===== src/rtl/fetch_pc_if.sv =====
// Fetch PC unit bus: pipeline control and resolution inputs, fetch/E-stage state outputs.
interface fetch_pc_if #(
   parameter int PC_W = 8
);
   logic            stall;
   logic            prediction;
   logic            branchE;
   logic            takenE;
   logic [PC_W-1:0] targetE;
   logic [PC_W-1:0] pc;
   logic [PC_W-1:0] pcE;
   logic            predE;
   logic            validE;
   logic            mispredict;
   logic [7:0]      mispredict_cnt;

   modport slave (
      input  stall, prediction, branchE, takenE, targetE,
      output pc, pcE, predE, validE, mispredict, mispredict_cnt
   );

   modport master (
      output stall, prediction, branchE, takenE, targetE,
      input  pc, pcE, predE, validE, mispredict, mispredict_cnt
   );
endinterface


===== src/rtl/fetch_pc_unit.sv =====
// Fetch PC generation with F->D->E tracking, E-stage branch resolution and an optional
// direct-mapped BTB enabled by the FETCH_BTB_EN macro.
module fetch_pc_unit #(
   parameter int PC_W      = 8,
   parameter int BTB_IDX_W = 4,
   parameter int RESET_PC  = 0
) (
   input  logic       clk,
   input  logic       reset,
   fetch_pc_if.slave  bus
);
   localparam logic [PC_W-1:0] PC_ONE  = PC_W'(1);
   localparam logic [PC_W-1:0] PC_RST  = PC_W'(RESET_PC);
   localparam logic [7:0]      CNT_MAX = 8'hFF;

   logic [PC_W-1:0] r_pc;
   logic [PC_W-1:0] r_d_pc;
   logic [PC_W-1:0] r_d_tgt;
   logic            r_d_pred;
   logic            r_d_valid;
   logic [PC_W-1:0] r_e_pc;
   logic [PC_W-1:0] r_e_tgt;
   logic            r_e_pred;
   logic            r_e_valid;
   logic [7:0]      r_cnt;

   logic            w_predF;
   logic [PC_W-1:0] w_tgtF;
   logic [PC_W-1:0] w_pc_next;
   logic            w_mis;

`ifdef FETCH_BTB_EN
   localparam int TAG_W = PC_W - BTB_IDX_W;
   localparam int BTB_N = 1 << BTB_IDX_W;

   logic                 r_btb_valid [BTB_N];
   logic [TAG_W-1:0]     r_btb_tag   [BTB_N];
   logic [PC_W-1:0]      r_btb_tgt   [BTB_N];
   logic [BTB_IDX_W-1:0] w_rd_idx;
   logic [BTB_IDX_W-1:0] w_wr_idx;
   logic                 w_hit;
   logic                 w_btb_we;

   assign w_rd_idx = r_pc[BTB_IDX_W-1:0];
   assign w_wr_idx = r_e_pc[BTB_IDX_W-1:0];
   assign w_hit    = r_btb_valid[w_rd_idx] && (r_btb_tag[w_rd_idx] == r_pc[PC_W-1:BTB_IDX_W]);
   assign w_btb_we = r_e_valid & bus.branchE & bus.takenE;

   // F-stage prediction: redirect only when the predictor says taken and the BTB knows the target
   always_comb begin
      w_predF = bus.prediction & w_hit;
      if (w_predF) begin
         w_tgtF = r_btb_tgt[w_rd_idx];
      end else begin
         w_tgtF = r_pc + PC_ONE;
      end
   end

   // BTB fill on every resolved-taken branch; reads this cycle still see the old entry
   always_ff @(posedge clk or posedge reset) begin
      if (reset) begin
         for (int i = 0; i < BTB_N; i++) begin
            r_btb_valid[i] <= 1'b0;
            r_btb_tag[i]   <= '0;
            r_btb_tgt[i]   <= '0;
         end
      end else if (w_btb_we) begin
         r_btb_valid[w_wr_idx] <= 1'b1;
         r_btb_tag[w_wr_idx]   <= r_e_pc[PC_W-1:BTB_IDX_W];
         r_btb_tgt[w_wr_idx]   <= bus.targetE;
      end
   end
`else
   localparam int unused_btb_idx_w = BTB_IDX_W;
   logic w_unused_prediction;
   assign w_unused_prediction = bus.prediction;

   // Without a BTB the front end always falls through
   always_comb begin
      w_predF = 1'b0;
      w_tgtF  = r_pc + PC_ONE;
   end
`endif

   // Resolution check against what the front end assumed when it fetched the E instruction
   always_comb begin
      w_mis = 1'b0;
      if (r_e_valid && bus.branchE) begin
         if (bus.takenE != r_e_pred) begin
            w_mis = 1'b1;
         end else if (bus.takenE && (r_e_tgt != bus.targetE)) begin
            w_mis = 1'b1;
         end else begin
            w_mis = 1'b0;
         end
      end else begin
         w_mis = 1'b0;
      end
   end

   // Next fetch address: redirect beats stall beats prediction
   always_comb begin
      w_pc_next = r_pc;
      if (w_mis) begin
         if (bus.takenE) begin
            w_pc_next = bus.targetE;
         end else begin
            w_pc_next = r_e_pc + PC_ONE;
         end
      end else if (bus.stall) begin
         w_pc_next = r_pc;
      end else begin
         w_pc_next = w_tgtF;
      end
   end

   // PC and the two pipeline registers that carry the fetch-time assumptions to E
   always_ff @(posedge clk or posedge reset) begin
      if (reset) begin
         r_pc      <= PC_RST;
         r_d_pc    <= '0;
         r_d_tgt   <= '0;
         r_d_pred  <= 1'b0;
         r_d_valid <= 1'b0;
         r_e_pc    <= '0;
         r_e_tgt   <= '0;
         r_e_pred  <= 1'b0;
         r_e_valid <= 1'b0;
      end else begin
         r_pc <= w_pc_next;
         if (w_mis) begin
            r_d_valid <= 1'b0;
         end else if (!bus.stall) begin
            r_d_valid <= 1'b1;
            r_d_pc    <= r_pc;
            r_d_pred  <= w_predF;
            r_d_tgt   <= w_tgtF;
         end
         if (w_mis || bus.stall) begin
            r_e_valid <= 1'b0;
            r_e_pred  <= 1'b0;
         end else begin
            r_e_valid <= r_d_valid;
            r_e_pc    <= r_d_pc;
            r_e_pred  <= r_d_pred;
            r_e_tgt   <= r_d_tgt;
         end
      end
   end

   // Saturating misprediction counter
   always_ff @(posedge clk or posedge reset) begin
      if (reset) begin
         r_cnt <= 8'd0;
      end else if (w_mis && (r_cnt != CNT_MAX)) begin
         r_cnt <= r_cnt + 8'd1;
      end
   end

   assign bus.pc             = r_pc;
   assign bus.pcE            = r_e_pc;
   assign bus.predE          = r_e_pred;
   assign bus.validE         = r_e_valid;
   assign bus.mispredict     = w_mis;
   assign bus.mispredict_cnt = r_cnt;
endmodule


===== src/flat_wrapper.sv =====
// flat-port wrapper written by rule: the top's interface ports become plain ports
module fetch_pc_unit_flat 
#(
   parameter int PC_W      = 8,
   parameter int BTB_IDX_W = 4,
   parameter int RESET_PC  = 0
)
  (clk, reset, bus_stall, bus_prediction, bus_branchE, bus_takenE, bus_targetE, bus_pc, bus_pcE, bus_predE, bus_validE, bus_mispredict, bus_mispredict_cnt);
  fetch_pc_if #(.PC_W(PC_W)) bus_i ();
  input  logic clk;
  input  logic reset;
  input wire logic [$bits(bus_i.stall)-1:0] bus_stall;
  input wire logic [$bits(bus_i.prediction)-1:0] bus_prediction;
  input wire logic [$bits(bus_i.branchE)-1:0] bus_branchE;
  input wire logic [$bits(bus_i.takenE)-1:0] bus_takenE;
  input wire logic [$bits(bus_i.targetE)-1:0] bus_targetE;
  output wire logic [$bits(bus_i.pc)-1:0] bus_pc;
  output wire logic [$bits(bus_i.pcE)-1:0] bus_pcE;
  output wire logic [$bits(bus_i.predE)-1:0] bus_predE;
  output wire logic [$bits(bus_i.validE)-1:0] bus_validE;
  output wire logic [$bits(bus_i.mispredict)-1:0] bus_mispredict;
  output wire logic [$bits(bus_i.mispredict_cnt)-1:0] bus_mispredict_cnt;
  assign bus_i.stall = bus_stall;
  assign bus_i.prediction = bus_prediction;
  assign bus_i.branchE = bus_branchE;
  assign bus_i.takenE = bus_takenE;
  assign bus_i.targetE = bus_targetE;
  assign bus_pc = bus_i.pc;
  assign bus_pcE = bus_i.pcE;
  assign bus_predE = bus_i.predE;
  assign bus_validE = bus_i.validE;
  assign bus_mispredict = bus_i.mispredict;
  assign bus_mispredict_cnt = bus_i.mispredict_cnt;
  fetch_pc_unit #(.PC_W(PC_W), .BTB_IDX_W(BTB_IDX_W), .RESET_PC(RESET_PC)) u_core (.clk(clk), .reset(reset), .bus(bus_i));
endmodule

===== config.mk =====
export PLATFORM = asap7
export DESIGN_NAME = fetch_pc_unit_flat
export DESIGN_NICKNAME = d
export VERILOG_FILES = /design/src/rtl/fetch_pc_if.sv /design/src/rtl/fetch_pc_unit.sv /design/src/flat_wrapper.sv
export SDC_FILE = /design/constraint.sdc
export NUM_CORES = 1
export LEC_CHECK = 0
export BUFFER_PORTS_ARGS = -buffer_cell BUFx2_ASAP7_75t_R
export CAP_MARGIN = 20
export CORE_MARGIN = 1.5
export CORE_UTILIZATION = 40
export CORNER = BC
export DETAILED_ROUTE_END_ITERATION = 7
export PLACE_DENSITY_LB_ADDON = 0.05
export RECOVER_POWER = 50
export SYNTH_ARGS = -nofsm -noshare
export SYNTH_HDL_FRONTEND = slang
export SYNTH_SLANG_ARGS = --single-unit

===== constraint.sdc =====
# times in ps, capacitances in fF
create_clock -name clk -period 155 [get_ports clk]
set_input_delay 0 -clock clk [delete_from_list [all_inputs] [get_ports clk]]
set_output_delay 0 -clock clk [all_outputs]
set_load 0.5 [all_outputs]

After elaboration in Yosys (flattened, before gate mapping)
Index checks and enable logic that the tools add are counted.
Cells by class
  add/subtract/negate cells: 3
  $mul: 0
  divide/modulo/power cells: 0
  $lt $le $gt $ge: 0
  eq/ne operators: 3
  shift operators: 0
  mux-type cells: 9
  bitwise logic cells: 2
  reduce and logical (&&, ||, !) cells: 5
Operators by type and width (count)
  $add A8 B1 Y8 const B: 3
  $mux W8: 3
  $ne A8 B8 Y1: 1
  $ne A8 B8 Y1 const B: 1
  $mux W1: 6
  $logic_and A1 B1 Y1: 3
  $ne A2 B1 Y1 const B: 1
  $not A1 Y1: 2
  $reduce_and A2 Y1: 1
  $logic_or A1 B1 Y1: 1
Storage, ports and cells
  register bits after elaboration: 50
  bits in latches: 0
  bits in writable memories: 0
  ROM bits: 0
  output and inout port bits: 27
  word-level logic and storage cells: 30
  memories kept: 0

Depth between registers and ports, before layout
Gate-level depths: netlist (run 1).
  word-level depth: 7
  depth in mapped cells: 7

Least setup slack after synthesis (run 1)
No wires, ideal clock.
  path kind: flip-flop to flip-flop
  start point: reg u_core.r_cnt[3] (netlist: u_core.bus.mispredict_cnt[3])
  end point: reg u_core.r_cnt[1] (netlist: u_core.bus.mispredict_cnt[1])
  library setup time: 14.7 ps
  arrival time: 158.2 ps
  data required time: 140.3 ps
  slack: -17.9 ps
  cell stages (with the launch flop): 5
  path buffers: 0
  clock period less this slack: 172.9 ps
  cells stage by stage: DFFASRHQNx1 OR5x1 OR4x1 AND3x1 XNOR2x2
Between the ends
  word-level cells in the longest chain between the ends: 2
RTL lines
  start, declared: line fetch_pc_unit.sv:25  | logic [7:0] r_cnt;
  start signal, assigned: line fetch_pc_unit.sv:156  | r_cnt <= r_cnt + 8'd1;
  $ne A8 B8 Y1: line fetch_pc_unit.sv:155  | end else if (w_mis && (r_cnt != CNT_MAX)) begin
  $logic_and A1 B1 Y1: line fetch_pc_unit.sv:155
No other way between the ends.
A chain may end at the register's enable or synchronous reset.

Worst setup path in the final report (run 1)
  start point: reg u_core.r_cnt[0] (netlist: u_core.bus.mispredict_cnt[0])
  end point: reg u_core.r_cnt[1] (netlist: u_core.bus.mispredict_cnt[1])
Between the ends
  word-level cells in the longest chain between the ends: 2
  elaborated cells between the ends (all ways): 3
  classes of those cells: add/sub (1); eq/ne (1); reduce/logical (1)
RTL lines
  branches (longest 2 deep; another with $add A8 B1 Y8)
Parallel ways; which one is timed is not known.

==> results of run 1 <==
[area by class of cell]
| class | instances | share of cell area, % |
|---|---|---|
| clock buffers | 8 | 2.57 |
| multi-input cells | 89 | 27.2 |
| well taps | 56 | 4.71 |
| flip-flops and latches | 34 | 37.2 |
| repair buffers | 90 | 20.3 |
| tie cells | 35 | 4.42 |
| inverters | 28 | 3.66 |
[sequential cells by signal (all words and copies together), names as in the netlist]
name and count:
u_core.bus.validE 1, u_core.r_d_valid 1, u_core.bus.mispredict_cnt 8, u_core.bus.pcE 8
u_core.r_d_pc 8, u_core.bus.pc 8
[how the worst min path moves through the flow]
| stage | endpoint | cells past startpoint | slack [ps] |
|---|---|---|---|
| floorplan | u_core.bus.pc[0] | 1 | 3 |
| global placement | u_core.bus.pc[3] | 2 | 15 |
| detailed placement | u_core.bus.pc[1] | 2 | 15 |
| CTS | u_core.bus.mispredict_cnt[3] | 5 | 1 |
| global route | u_core.bus.mispredict_cnt[3] | 5 | 2 |
| finish | u_core.bus.mispredict_cnt[3] | 5 | 3 |
[synth_stat cells]
cell type / count
XNOR2x1: 2
OR5x1: 2
INVx2: 1
DFFASRHQNx1: 34
OAI21x1: 4
INVx1: 27
AND2x2: 5
AO21x2: 1
XNOR2x2: 3
NOR2x2: 1
AOI21x1: 18
AND3x1: 5
OR3x1: 6
TIELOx1: 1
AO22x2: 1
OR4x1: 4
BUFx2: 5
BUFx3: 4
XOR2x2: 1
OR2x2: 1
NOR2x1: 3
OA21x2: 18
AO21x1: 7
AND4x1: 1
BUFx6f: 1
NAND2x1: 6
TIEHIx1: 1
[kinds of logic (layout without fill, tap and decap cells)]
kind of cell / count (synthesis) / count (layout)
AO/OA/AOI/OAI: 49 / 49
XOR/XNOR: 6 / 6
buffers and inverters: 38 / 126
flip-flops: 34 / 34
other: 2 / 35
AND/OR/NAND/NOR: 34 / 34
[stage by stage]
stage,cell area [sq um],setup TNS [ps],instances,hold WS (ps)
after global placement,31.6,-41.9,303,14.8
after CTS,34.4,-72.6,338,1.37
final,34.7,-70.6,340,3.05
after floorplan,26.1,-125,196,2.92
after detailed placement,31.6,-65.1,303,14.9
after global routing,34.7,-107,340,1.67
[power breakdown]
part / total (mW) / switching (mW) / internal, mW
clock: 0.240 / 0.110 / 0.130
sequential: 0.584 / 0.0862 / 0.498
combinational: 0.662 / 0.278 / 0.383
[metal layers]
layer	GRT usage, %	share of wire, %	vias to the layer above
M7	0	0	-
M6	0	0	0
M5	1.38	3.5	0
M4	2.92	9.5	25
M3	10.6	47	81
M2	11.8	40	1019
M1	-	-	727
[critical path, delay by kind of cell (launching register included)]
family           cells  cell delay, ps
XOR/XNOR             1              20
flip-flops           1              46
AND/OR/NAND/NOR      3              92
[what timing repair did]
action,in CTS,in global routing
endpoints found under the setup margin,9,12
pin swaps,5,4
endpoints found under the hold margin,45,0
hold buffers,27,0
setup buffers,0,2
resized for setup,0,2
==> out/metrics.yaml, run 1 <==
setup_path:
  r2r-start: "u_core.bus.mispredict_cnt[0]"
  critical_path.max_stage_delay_ps: 46
  r2r-end: "u_core.bus.mispredict_cnt[1]"
  r2r_setup_slack_ps: -14
  end_kind: "flip-flop"
  startpoint: "u_core.bus.mispredict_cnt[0]"
  cp_slowest_cell: "DFFASRHQNx1"
  crit_chain: "OR5x1 > OR4x1 > AND3x1 > XNOR2x2"
  crit_end: "u_core.bus.mispredict_cnt[1]"
  worstSetupStartpointType: "flip-flop"
  criticalPathCategory: "flip-flop to flip-flop"
  cp.required_ps: 181
  reg2reg_depth: 4
  crit_path_max_fanout: 3
  worstPathArrival_ps: 196
timing:
  fin_skew_ps: 3.29
  drv_slew: 0
  fin_crit_sh_pct: 109
  setup_ws_ps: -14.3
  rsz0062_at_grt: "yes"
  slew_headroom_pct: 63.6
  setup_viol: 9
  max_freq_mhz: 5910
  finalCriticalPeriod_ps: 169
  worst_pin_slew_ps: 116
  final_hold_viol_count: 0
route:
  m4_length_um: 46
  routed_via_density: 5.45
  wl_m2_um: 194
  wirelength_um: 485
  num_vias: 1852
  drt_iter0_markers: 47
  wl_per_cell_um: 1.43
  drc: 0
  wl_m3_um: 227
  ant_nets: 0
  dr.pass1.iters: 2
cts:
  cts_tree: "built"
  root_buffer: "BUFx2"
  clock_tree.buffer_depth: 2
  clock_latency_ps: 37
  cts_sinks: 34
  cts.htree.levels: 2
  numCtsBuffers: 5
  clk_pin_slew_worst_paths_ps: 22
power:
  leakage_nw: 17.6
  ir_worst_vdd_mv: 6.40
  powerDensity_nw_per_um2: 42900
  power.total_mw: 1.49
die:
  row_count: 28
  dieArea_sq_um: 117
  core_area_sq_um: 58.8
  io_pins: 41
  start_util_pct: 41.7
  die_y_um: 10.8
  die_w_um: 10.8
run_status:
  violations: "negative setup slack"
  status: "complete, but fails checks"
global_routing:
  grt_pass1_wl_um: 812
  grt_pass1_vias: 1827
  grt.total_usage_pct: 5.44
  grt_max_degree: 35
  overflow: 0
synth:
  netlist_instances: 163
  yosysSeqAreaShare_pct: 52.6
  synthAdderAreaFrac_pct: 0
  ys_seq_elements: 34
  synth_xor_area_share_pct: 4.05
  syn_area_per_cell_sq_um: 0.150
  yosysWarnings: 1
  yosysTopAreaCell: "DFFASRHQNx1"
  synth_compound_area_share_pct: 21.5
  yosys-top-cells-area: "DFFASRHQNx1 53%, AOI21x1 8.6%, OA21x2 7.5%, INVx1 4.8%, AO21x1 2.5%"
  syn_area_sq_um: 24.5
  synth.distinct_cells: 27
  synthSimpleGateAreaFrac_pct: 12.9
  synth_top_area_share_pct: 52.6
  synth_comb_area_leader: "compound AO/OA/AOI/OAI gates"
finish:
  drive_gt1_share_pct: 46.1
  area_growth_pct: 41.5
  multi_input_comb_area_sq_um: 9.43
  final_cell_mix: "71 x BUFx2, 34 x DFFASRHQNx1, 34 x TIEHIx1"
  fillCellCount: 320
  antennaDiodeCount: 0
  seq_area_sq_um: 12.9
  post-route-util_pct: 59.0
  final_nets: 297
  layout_commonest_cell: "BUFx2"
placement:
  hpwl_um: 366
  pre_cts_ws_ps: -13.4
  portBuffers: 38
  place.gp.congestion: 0.506
min_path:
  hp-start: "bus_takenE"
  hold_class: "input port to flip-flop"
run:
  drv_cap: 0
Note: power is estimated with default switching activity, not from simulation.
==> run 2: changes to the inputs <==
- REMOVE_ABC_BUFFERS: not set -> 1
==> out/metrics.yaml, run 2 (synthesized netlist as in run 1, its figures left out) <==
run_status:
  violations: "negative setup slack"
  status: "complete, but fails checks"
timing:
  hold_ws_ps: 3.92
  drv_slew: 0
  rsz0062_at_grt: "yes"
  setup_viol: 10
  fin_skew_ps: 2.97
  worst_pin_slew_ps: 116
  slew_headroom_pct: 63.9
  finalCriticalPeriod_ps: 170
  setup_ws_ps: -14.5
  final_hold_viol_count: 0
  fin_crit_sh_pct: 109
  max_freq_mhz: 5900
power:
  ir_worst_vdd_mv: 6.47
  leakage_nw: 17.3
  powerDensity_nw_per_um2: 41500
  power.total_mw: 1.42
setup_path:
  reg2reg_depth: 4
  crit_path_max_fanout: 3
  worstSetupStartpointType: "flip-flop"
  r2r-end: "u_core.bus.mispredict_cnt[0]"
  r2r_setup_slack_ps: -15
  end_kind: "flip-flop"
  worstPathArrival_ps: 195
  r2r-start: "u_core.bus.mispredict_cnt[0]"
  criticalPathCategory: "flip-flop to flip-flop"
  cp.required_ps: 181
min_path:
  worst_hold_path.num_cells: 5
  hold_class: "input port to flip-flop"
  min_to: "u_core.bus.mispredict_cnt[3]"
  hp-start: "bus_takenE"
die:
  start_util_pct: 41.7
  core_area_sq_um: 58.8
  io_pins: 41
  row_count: 28
  dieArea_sq_um: 117
  die_y_um: 10.8
  die_w_um: 10.8
finish:
  final_cell_mix: "71 x BUFx2, 34 x DFFASRHQNx1, 34 x TIEHIx1"
  layout_commonest_cell: "BUFx2"
  drive_gt1_share_pct: 45.7
  final_nets: 297
  antennaDiodeCount: 0
  final_area_sq_um: 34.3
  area_growth_pct: 40.1
  final_cells: 338
placement:
  hpwl_um: 372
  place_inst: 303
  pre_cts_ws_ps: -14.5
  place.gp.congestion: 0.488
  portBuffers: 38
  dpl_cell_area_sq_um: 31.5
cts:
  clock_tree.buffer_depth: 2
  cts_tree: "built"
  clk_pin_slew_worst_paths_ps: 21
  cts.htree.levels: 2
  root_buffer: "BUFx2"
  cts_sinks: 34
  clock_latency_ps: 37
  numCtsBuffers: 5
global_routing:
  grt_max_degree: 35
  grt_pass1_vias: 1856
  overflow: 0
  grt_pass1_wl_um: 831
  grt.total_usage_pct: 5.57
route:
  drt_iter0_markers: 48
  num_vias: 1846
  routed_via_density: 5.46
  wl_per_cell_um: 1.45
  drc: 0
  wirelength_um: 489
  ant_nets: 0
  dr.pass1.iters: 3
run:
  drv_cap: 0
==> run 2: changes by cell type in the layout (fill, tap and decap cells not counted) <==
cell,delta
BUFx8,-2
==> run 2: through the flow <==
step	utilization (%)	setup TNS, ps
after floorplan	-	-668
after global placement	53.6	-44.0
after detailed placement	53.6	-77.4
after CTS	57.8	-86.6
after global routing	58.4	-117
final	58.4	-87.0
==> run 2: final cells by class <==
cell class                      instances  area, sq um
Sequential cell                        34         12.9
Inverter                               28         1.27
Fill cell                             339         24.5
Clock buffer                            6        0.539
Multi-Input combinational cell         89         9.43
Tap cell                               56         1.63
Tie cell                               35         1.53
Timing Repair Buffer                   90         7.03
==> run 2: timing repair <==
item,CTS,global route
hold endpoints to repair,44,6
resized for setup,3,2
pin swaps,7,5
setup endpoints to repair,11,12
setup buffers,0,2
hold buffers,26,1
==> run 2: critical path: stages, from the launching register on <==
cell and delay (ps):
DFFASRHQNx1 45, OR5x1 41, OR4x1 34, NAND2x1 15, XNOR2x2 23
==> run 2: worst max-delay path by stage <==
stage	from	endpoint	slack, ps
2_1_floorplan	u_core.bus.validE	u_core.bus.pcE[0]	-31
3_3_place_gp	u_core.bus.mispredict_cnt[4]	u_core.bus.mispredict_cnt[0]	-9
3_5_place_dp	u_core.bus.mispredict_cnt[4]	u_core.bus.mispredict_cnt[0]	-15
4_1_cts	u_core.bus.mispredict_cnt[0]	u_core.bus.mispredict_cnt[0]	-14
5_1_grt	u_core.bus.mispredict_cnt[3]	u_core.bus.mispredict_cnt[0]	-17
6_report	u_core.bus.mispredict_cnt[0]	u_core.bus.mispredict_cnt[0]	-15
==> run 2: per-layer routing <==
metal	track usage [%]	part of all wire, %	routed length, um	vias to the layer above
M1	-	-	-	725
M2	11.2	36	177	1006
M3	11.4	51	247	88
M4	2.57	8.2	40	27
M5	1.93	4.7	23	0
M6	0	0	0	0
M7	0	0	0	-
==> run 2: where the power goes <==
group | switching (mW) | leakage (nW) | total [mW] | internal (mW)
registers | 0.0867 | 4.13 | 0.585 | 0.498
clock network | 0.0994 | 0.370 | 0.172 | 0.0725
logic | 0.279 | 12.8 | 0.666 | 0.387
==> run 3: changes to the inputs <==
- PLACE_DENSITY_LB_ADDON: 0.05 -> 0.25
==> out/metrics.yaml, run 3 (synthesized netlist as in run 1, its figures left out) <==
run_status:
  status: "complete, but fails checks"
  violations: "negative setup slack"
power:
  powerDensity_nw_per_um2: 42400
  leakage_nw: 18.0
  seqPwrFrac_pct: 39.6
  p_sw_share_pct: 32.0
  ir_worst_vdd_mv: 8.80
  clkPwrFrac_pct: 16.6
  p_int_mw: 1.01
  power.switching_uw: 476
  pwr-share-comb_pct: 43.8
setup_path:
  worstPathArrival_ps: 194
  cp.required_ps: 181
  r2r_setup_slack_ps: -13
  reg2reg_depth: 4
  r2r-end: "u_core.bus.mispredict_cnt[0]"
  end_kind: "flip-flop"
  crit_path_max_fanout: 3
  worstSetupStartpointType: "flip-flop"
  r2r-start: "u_core.bus.mispredict_cnt[0]"
  criticalPathCategory: "flip-flop to flip-flop"
run:
  drv_cap: 0
timing:
  setup_ws_ps: -13.2
  drv_slew: 0
  hold_ws_ps: 2.61
  max_freq_mhz: 5950
  slew_headroom_pct: 64.9
  fin_skew_ps: 3.62
  setup_viol: 10
  final_hold_viol_count: 0
  rsz0062_at_grt: "yes"
  finalCriticalPeriod_ps: 168
  fin_crit_sh_pct: 109
  worst_pin_slew_ps: 112
cts:
  cts_sinks: 34
  clk_pin_slew_worst_paths_ps: 22
  cts_tree: "built"
  clock_tree.buffer_depth: 2
  numCtsBuffers: 5
  root_buffer: "BUFx2"
  cts.htree.levels: 2
  clock_latency_ps: 38
route:
  num_vias: 1868
  wl_per_cell_um: 1.37
  routed_via_density: 5.43
  drc: 0
  drt_iter0_markers: 43
  wirelength_um: 470
  ant_nets: 0
  dr.pass1.iters: 3
placement:
  dpl_cell_area_sq_um: 31.6
  pre_cts_ws_ps: -14.4
  portBuffers: 38
  place.gp.congestion: 0.512
  hpwl_um: 352
die:
  die_y_um: 10.8
  die_w_um: 10.8
  dieArea_sq_um: 117
  io_pins: 41
  start_util_pct: 41.7
  core_area_sq_um: 58.8
  row_count: 28
min_path:
  hp-start: "bus_takenE"
  min_to: "u_core.bus.mispredict_cnt[3]"
  worst_hold_path.num_cells: 5
  hold_class: "input port to flip-flop"
global_routing:
  grt_pass1_vias: 1752
  grt_pass1_wl_um: 765
  grt_max_degree: 35
  overflow: 0
  grt.total_usage_pct: 5.14
finish:
  multi_input_comb_area_sq_um: 9.43
  fillCellCount: 343
  antennaDiodeCount: 0
  final_area_sq_um: 35.1
  final_nets: 301
  seq_area_sq_um: 12.9
  layout_commonest_cell: "BUFx2"
  drive_gt1_share_pct: 46.9
  area_growth_pct: 43.3
  final_cell_mix: "71 x BUFx2, 34 x DFFASRHQNx1, 34 x TIEHIx1"
## run 3: how the worst max path moves through the flow
stage	from	end	slack, ps	cells after the start
6_report	u_core.bus.mispredict_cnt[0]	u_core.bus.mispredict_cnt[0]	-13	4
5_1_grt	u_core.bus.mispredict_cnt[3]	u_core.bus.mispredict_cnt[0]	-15	4
4_1_cts	u_core.bus.mispredict_cnt[0]	u_core.bus.mispredict_cnt[1]	-12	4
3_5_place_dp	u_core.bus.mispredict_cnt[4]	u_core.bus.mispredict_cnt[1]	-14	4
3_3_place_gp	u_core.bus.mispredict_cnt[4]	u_core.bus.mispredict_cnt[0]	-12	4
2_1_floorplan	u_core.bus.validE	u_core.bus.pcE[0]	-31	4
## run 3: layout make-up
| type | count | share of cell area, % |
|---|---|---|
| Timing Repair Buffer | 94 | 21.2 |
| Tap cell | 56 | 4.65 |
| Sequential cell | 34 | 36.7 |
| Inverter | 28 | 3.61 |
| Clock inverter | 1 | 0.208 |
| Tie cell | 35 | 4.36 |
| Multi-Input combinational cell | 89 | 26.9 |
| Clock buffer | 7 | 2.37 |
## run 3: metrics by stage
step / TNS, ps / instances / power [mW] / utilization [%]
2_1_floorplan: -668 / 186 / 0.976 / -
3_3_place_gp: -53.3 / 304 / 1.22 / 53.8
3_5_place_dp: -75.2 / 304 / 1.22 / 53.8
4_1_cts: -64.8 / 340 / 1.49 / 59.0
5_1_grt: -93.1 / 344 / 1.54 / 59.7
6_report: -70.6 / 344 / 1.49 / 59.7
## run 3: power groups by stage
stage,registers (mW),clock network [mW],logic (mW)
2_1_floorplan,0.642,0,0.333
3_3_place_gp,0.599,0,0.619
3_5_place_dp,0.601,0,0.622
4_1_cts,0.589,0.251,0.654
5_1_grt,0.598,0.259,0.687
6_report,0.589,0.247,0.652
## run 3: per-layer routing
layer	track usage (%)	vias to the layer above	wire, um
M1	-	736	-
M2	11.2	1000	175
M3	10.1	100	235
M4	2.04	32	36
M5	1.75	0	23
M6	0	0	0
M7	0	-	0
## run 3: worst max-delay path, stage by stage, from the launching register on
cell and delay (ps):
DFFASRHQNx1 45, OR5x1 41, OR4x1 34, NAND2x1 14, XNOR2x2 22
## run 3: what timing repair did
item,4_1_cts,5_1_grt
resized for setup,3,2
hold buffers,27,0
hold endpoints to repair,44,0
pin swaps,7,2
setup endpoints to repair,11,11
setup buffers,1,4
